===== src/rtl/ad1939_dac_serializer.sv =====
// AD1939 DAC serial port master: 24-bit L/R stream in, I2S bit clock, LR clock and data out.
// Define AD1939_TX_UNDERRUN_REPEAT_EN to repeat the last pair on underrun; otherwise silence.
module ad1939_dac_serializer #(
   parameter int DATA_WIDTH = 24,
   parameter int SLOT_BITS  = 32,
   parameter int BCLK_DIV   = 4
) (
   input  logic                  clk,
   input  logic                  reset_n,
   input  logic [DATA_WIDTH-1:0] in_data,
   input  logic                  in_channel,
   input  logic                  in_valid,
   output logic                  dsdata,
   output logic                  dbclk,
   output logic                  dlrclk,
   output logic                  frame_tick,
   output logic [15:0]           underrun_count
);

   localparam int FRAME_BITS = 2 * SLOT_BITS;
   localparam int DIV_W      = (BCLK_DIV > 1) ? $clog2(BCLK_DIV) : 1;
   localparam int BIT_W      = $clog2(FRAME_BITS);

   logic [DIV_W-1:0]      div_cnt;
   logic [DIV_W-1:0]      div_nxt;
   logic [BIT_W-1:0]      bit_cnt;
   logic [BIT_W-1:0]      bit_nxt;
   logic [BIT_W-1:0]      slot_bit;
   logic                  div_wrap;
   logic                  frame_start;
   logic                  right_slot;
   logic                  data_nxt;
   logic [DATA_WIDTH-1:0] slot_sample;
   logic [DATA_WIDTH-1:0] pend_left;
   logic [DATA_WIDTH-1:0] pend_right;
   logic [DATA_WIDTH-1:0] active_left;
   logic [DATA_WIDTH-1:0] active_right;
   logic                  pend_left_v;
   logic                  pend_right_v;

   // Outputs are registered from next-state counters so they always match div_cnt/bit_cnt.
   always_comb begin
      div_wrap    = (div_cnt == DIV_W'(BCLK_DIV - 1));
      frame_start = div_wrap && (bit_cnt == BIT_W'(FRAME_BITS - 1));
      div_nxt     = div_wrap ? '0 : div_cnt + DIV_W'(1);
      bit_nxt     = bit_cnt;
      if (div_wrap) begin
         bit_nxt = frame_start ? '0 : bit_cnt + BIT_W'(1);
      end
      right_slot  = (bit_nxt >= BIT_W'(SLOT_BITS));
      slot_bit    = right_slot ? bit_nxt - BIT_W'(SLOT_BITS) : bit_nxt;
      slot_sample = right_slot ? active_right : active_left;
      data_nxt    = 1'b0;
      for (int i = 0; i < DATA_WIDTH; i++) begin
         if (slot_bit == BIT_W'(DATA_WIDTH - i)) begin
            data_nxt = slot_sample[i];
         end
      end
   end

   always_ff @(posedge clk or negedge reset_n) begin
      if (!reset_n) begin
         div_cnt        <= '0;
         bit_cnt        <= '0;
         dbclk          <= 1'b0;
         dlrclk         <= 1'b0;
         dsdata         <= 1'b0;
         frame_tick     <= 1'b0;
         underrun_count <= '0;
         pend_left      <= '0;
         pend_right     <= '0;
         pend_left_v    <= 1'b0;
         pend_right_v   <= 1'b0;
         active_left    <= '0;
         active_right   <= '0;
      end else begin
         div_cnt    <= div_nxt;
         bit_cnt    <= bit_nxt;
         dbclk      <= (div_nxt >= DIV_W'(BCLK_DIV / 2));
         dlrclk     <= right_slot;
         dsdata     <= data_nxt;
         frame_tick <= frame_start;

         if (frame_start) begin
            if (pend_left_v && pend_right_v) begin
               active_left  <= pend_left;
               active_right <= pend_right;
            end else begin
               if (underrun_count != 16'hFFFF) begin
                  underrun_count <= underrun_count + 16'd1;
               end
`ifdef AD1939_TX_UNDERRUN_REPEAT_EN
               active_left  <= active_left;
               active_right <= active_right;
`else
               active_left  <= '0;
               active_right <= '0;
`endif
            end
            pend_left_v  <= 1'b0;
            pend_right_v <= 1'b0;
         end

         // Placed after the transfer so a write on the frame-start edge survives the flag clear.
         if (in_valid) begin
            if (in_channel) begin
               pend_right   <= in_data;
               pend_right_v <= 1'b1;
            end else begin
               pend_left    <= in_data;
               pend_left_v  <= 1'b1;
            end
         end
      end
   end

endmodule


===== config.mk =====
export PLATFORM = ihp-sg13g2
export DESIGN_NAME = ad1939_dac_serializer
export DESIGN_NICKNAME = d
export VERILOG_FILES = /design/src/rtl/ad1939_dac_serializer.sv
export SDC_FILE = /design/constraint.sdc
export NUM_CORES = 1
export LEC_CHECK = 0
export BUFFER_PORTS_ARGS = -buffer_cell sg13g2_buf_2
export CAP_MARGIN = 20
export CORE_MARGIN = 24
export CORE_UTILIZATION = 30
export CTS_CLUSTER_SIZE = 5
export DETAILED_ROUTE_END_ITERATION = 10
export SYNTH_ARGS = -nofsm -noshare
export SYNTH_HDL_FRONTEND = slang
export SYNTH_SLANG_ARGS = --single-unit

===== constraint.sdc =====
create_clock -name clk -period 4.2 [get_ports clk]
set_clock_uncertainty 0.1 [all_clocks]
set_input_delay 0.84 -clock clk [delete_from_list [all_inputs] [get_ports clk]]
set_output_delay 0.84 -clock clk [all_outputs]
set_load 0.01 [all_outputs]

Word-level counts from Yosys, hierarchy flattened:

Index checks and enable logic that the tools add are counted.

* add/sub/neg operators: 4
* $lt $le $gt $ge: 2
* equality and inequality tests: 27
* muxes and demuxes: 37
* bitwise logic cells: 2
* reduce and logical (&&, ||, !) cells: 5

Operator list (count)
* $mux W24: 3
* $eq A6 B5 Y1 const B: 9
* $eq A6 B4 Y1 const B: 8
* $mux W1: 30
* $eq A6 B3 Y1 const B: 4
* $mux W6: 3
* $add A16 B1 Y16 const B: 1
* $ne A16 B16 Y1 const B: 1
* $eq A6 B2 Y1 const B: 2
* $add A6 B1 Y6 const B: 1
* $eq A6 B1 Y1 const B: 1
* $eq A6 B6 Y1 const B: 1
* $ge A6 B6 Y1 const B: 1
* $sub A6 B6 Y6 const B: 1
* $reduce_and A2 Y1: 2
* $reduce_and A3 Y1: 1
* $add A2 B1 Y2 const B: 1
* $eq A2 B2 Y1 const B: 1
* $ge A2 B2 Y1 const B: 1
* $logic_and A1 B1 Y1: 2
* $mux W2: 1
* $not A1 Y1: 2

* flip-flop bits (word level): 126
* input bits: 28
* output and inout bits: 20
* logic and storage cells: 90

Longest topological paths before layout:

* depth after elaboration: 31
* depth in mapped cells: 11
* mapped depth without buffers: 8

Least setup slack after synthesis:

Ideal clock, no wire load.

* kind: in2reg
* start: input port in_valid
* end: register pend_left[10]
* arrival time: 1492 ps
* slack: 2486 ps
* stages: 4
* cell sequence: nor2b_1 -> buf_1 -> buf_1 -> mux2_1

* word-level cells in the longest chain between the ends: 1

RTL lines
* start: declaration: line 12 `input logic in_valid,`
* $reduce_and A2 Y1 (no source line)
* end signal: assignment: line 110 `pend_left <= in_data;`
* end: declaration: line 34 `logic [DATA_WIDTH-1:0] pend_left;`

Every way passes these cells.
A chain may end at the register's enable or synchronous reset.

Final worst setup path:

* start: register bit_cnt[0]
* end: register active_right[1]

* word-level cells in the longest chain between the ends: 2

RTL lines
* start: declaration: line 26 `logic [BIT_W-1:0] bit_cnt;`
* start signal: assignment: line 78 `bit_cnt <= bit_nxt;`
* $eq A6 B6 Y1: line 44 `frame_start = div_wrap && (bit_cnt == BIT_W'(FRAME_BITS - 1));`
* $logic_and A1 B1 Y1: line 44
* end signal: assignment: line 87 `active_right <= pend_right;`
* end: declaration: line 37 `logic [DATA_WIDTH-1:0] active_right;`

Every way passes these cells.

==> results_dict.tcl <==
set metrics [dict create \
    taps 0 \
    min-delay-path-class "register to register" \
    drive_gt1_share_pct 14.2 \
    drc_errors 0 \
    die_w_um 237 \
    drt_iter0_markers 165 \
    ios 48 \
    cts_setup_buffers 0 \
    ys_seq_area_share_pct 56.9 \
    path_common_cell "buf_1" \
    path_delay_family "buffers and inverters" \
    layout_worst_path_cycle_share_pct 51.3 \
    timing.final.ws_setup_ps 2050 \
    cp-startpoint "bit_cnt[0]$_DFF_PN0_" \
    max_freq_ghz 0.464 \
    crit_arrival_ps 2280 \
    status "finished, violations left" \
    synth_top_cell_by_area "dfrbpq_1" \
    synthTopCellsByArea "dfrbpq_1 (57%), mux2_1 (11%), nand2_1 (7.7%), o21ai_1 (6.8%), buf_1 (2.4%)" \
    cts-root-buf "buf_8" \
    reg2reg_depth 11 \
    ys_types 31 \
    synthCells 574 \
    dpl_worst_slack_ps 1820 \
    grt_remaining_overflow 0 \
    first_global_vias 4681 \
    synth_area_um2 10700 \
    antenna_found_initial 0 \
    critPathKind "register to register" \
    drv_slew 0 \
    slew_headroom_pct 79.3 \
    dieArea_um2 56000 \
    clk_latency_ps 360 \
    cp_slowest_stage_delay_ps 240 \
    hold_end "active_left[21]$_DFFE_PN0P_" \
    area_growth_pct 19.6 \
    rsz0062_at_grt "false" \
    syn_avg_cell_area_um2 18.6 \
    rrSetupSlack_ps 2050 \
    drv_cap 0 \
    yosys_register_bits 124 \
    cts_tree "done" \
    violations "max-fanout violations" \
    first_pass_iters 4 \
    finalSetupTns_ps 0 \
    die_y_um 237 \
    clk_pin_slew_ps 20 \
    cts-hold-fix-buffers 0 \
    dpl.hpwl_mm 14.1 \
    clk_path_buf_depth 3 \
    multi_input_area_um2 4200 \
    viasPerCell 6.21 \
    grt_use_total_pct 4.52 \
    syn_nets 602 \
    path_cells "nand4_1, nor3_2, nand2_1, buf_1, buf_1, buf_1, buf_1, buf_1, buf_1, buf_1, o21ai_1" \
    htree_levels 5 \
    grt_pass1_wl_mm 29.8 \
    clock_sinks 124 \
    num_rows 49 \
    r2r_start "bit_cnt[0]$_DFF_PN0_" \
    required_ps 4330 \
    hold_violations 0 \
    coreArea_um2 34900 \
    worst_pin_slew_ps 518 \
    grt_max_degree 17 \
    yosysWarnings 1 \
    io_buffers 47 \
    numCtsBuffers 49 \
    yosysTopAreaCellShare_pct 56.9 \
    regArea_um2 6070 \
    endpoint_kind "register" \
    drv_fanout 1 \
    wl_mm 18.4 \
    post-route-util_pct 36.5 \
    wl_per_cell_um 26.4 \
    cellPowerDensity_nw_per_um2 262 \
    fin_nets 723 \
    fin_crit_ps 2150 \
    slowest_stage "dfrbpq_1" \
    globalplace.congestion 0.514 \
    p_leak_nw 1480 \
    start_util_pct 30.6 \
    critPathMaxFanout 8 \
    n_antenna_cell 0 \
    vias 4331 \
    peakVddDrop_v 0.00593 \
    crit_buf_inv 7 \
    ys.flop_type "dfrbpq_1" \
    start_kind "register" \
    cts_resized 0 \
    postRouteAntennaNets 0 \
    min-delay-start "active_left[21]$_DFFE_PN0P_" \
    whs_path_depth 2 \
    n_fill_cell 2169 \
    timing.rr.end "active_right[1]$_DFFE_PN0P_" \
    setup_viol 0 \
]
-- logic make-up (layout without fill, tap and decap cells) --
| family | Yosys count | count (layout) | synth area share [%] |
|---|---|---|---|
| compound gates | 111 | 111 | 10.1 |
| xor+xnor | 19 | 19 | 2.58 |
| buf+inv | 55 | 178 | 3.82 |
| flops | 124 | 124 | 56.9 |
| simple gates | 203 | 203 | 16.1 |
| mux | 62 | 62 | 10.5 |
-- layout make-up --
type / instances / share of cell area, %
clock buffer: 49 / 11.8
multi-input combinational: 395 / 32.9
clock inverter: 4 / 0.171
timing repair buffer: 112 / 7.03
sequential: 124 / 47.6
inverter: 13 / 0.568
-- how the worst max path moves through the flow --
stage	end	slack, ps	cells after the start
3_3_place_gp	pend_left[15]$_DFFE_PN0P_	1830	5
4_1_cts	active_right[1]$_DFFE_PN0P_	2010	11
2_1_floorplan	pend_left[10]$_DFFE_PN0P_	2490	4
6_report	active_right[1]$_DFFE_PN0P_	2050	11
3_5_place_dp	pend_left[16]$_DFFE_PN0P_	1820	5
5_1_grt	active_right[1]$_DFFE_PN0P_	1810	11
-- tightest hold or removal path: stages, from the launching register on --
cell      delay [ps]
dfrbpq_1         170
nand2_1           40
o21ai_1           40
-- per-layer routing --
| layer | global-route usage (%) | wire length [µm] |
|---|---|---|
| Metal5 | 0 | 0 |
| Metal3 | 7.90 | 8760 |
| Metal2 | 10.4 | 9230 |
| Metal4 | 0 | 410 |
-- flip-flops by register name, summed over array words and instances (netlist names) --
register,count
active_left,24
active_right,24
bit_cnt,6
dbclk,1
div_cnt,1
dsdata,1
frame_tick,1
pend_left,24
pend_left_v,1
pend_right,24
pend_right_v,1
underrun_count,16
-- placed cells by master (no fill, tap or decap) --
master    count
nor3_2        1
a21oi_1      12
nand2_1     113
inv_2         1
or4_1         2
a22oi_1       5
o21ai_1      80
inv_1        16
nand4_1       8
buf_8        33
nand3b_1      1
and3_1        9
buf_2        47
dfrbpq_1    124
nor2_1       12
buf_16       16
nor2b_1      10
mux2_1       62
or3_1         1
nor3_1        9
and4_1        5
nand2b_1      1
a221oi_1      6
xnor2_1      15
nor2_2        1
nand3_1      16
nor4_1        1
xor2_1        4
and2_1       13
buf_1        65
a21o_1        8
-- stage by stage --
stage	hold WS (ps)	instances	total power [mW]	cell area, µm²
final	180	697	3.34	12800
after floorplan	160	574	1.75	10700
after global placement	176	644	1.80	11200
after global routing	198	697	3.44	12800
after detailed placement	178	644	1.80	11200
after CTS	184	697	3.37	12800
-- synthesized netlist by cell type (all sizes together), types with 2 or more instances --
cell / instances
a22oi: 5
xnor2: 15
nor2: 13
mux2: 62
o21ai: 80
a221oi: 6
nand3: 16
nor2b: 10
or4: 2
and3: 9
inv: 13
a21o: 8
and2: 13
and4: 5
dfrbpq: 124
xor2: 4
nand4: 8
nor3: 10
nand2: 113
a21oi: 12
buf: 42
-- power by group --
part / total [mW] / switching, mW / internal [mW]
Clock: 1.56 / 0.428 / 1.13
Sequential: 1.69 / 0.0216 / 1.67
Combinational: 0.0983 / 0.0450 / 0.0532
No activity file was read; power rests on OpenSTA's default activity.
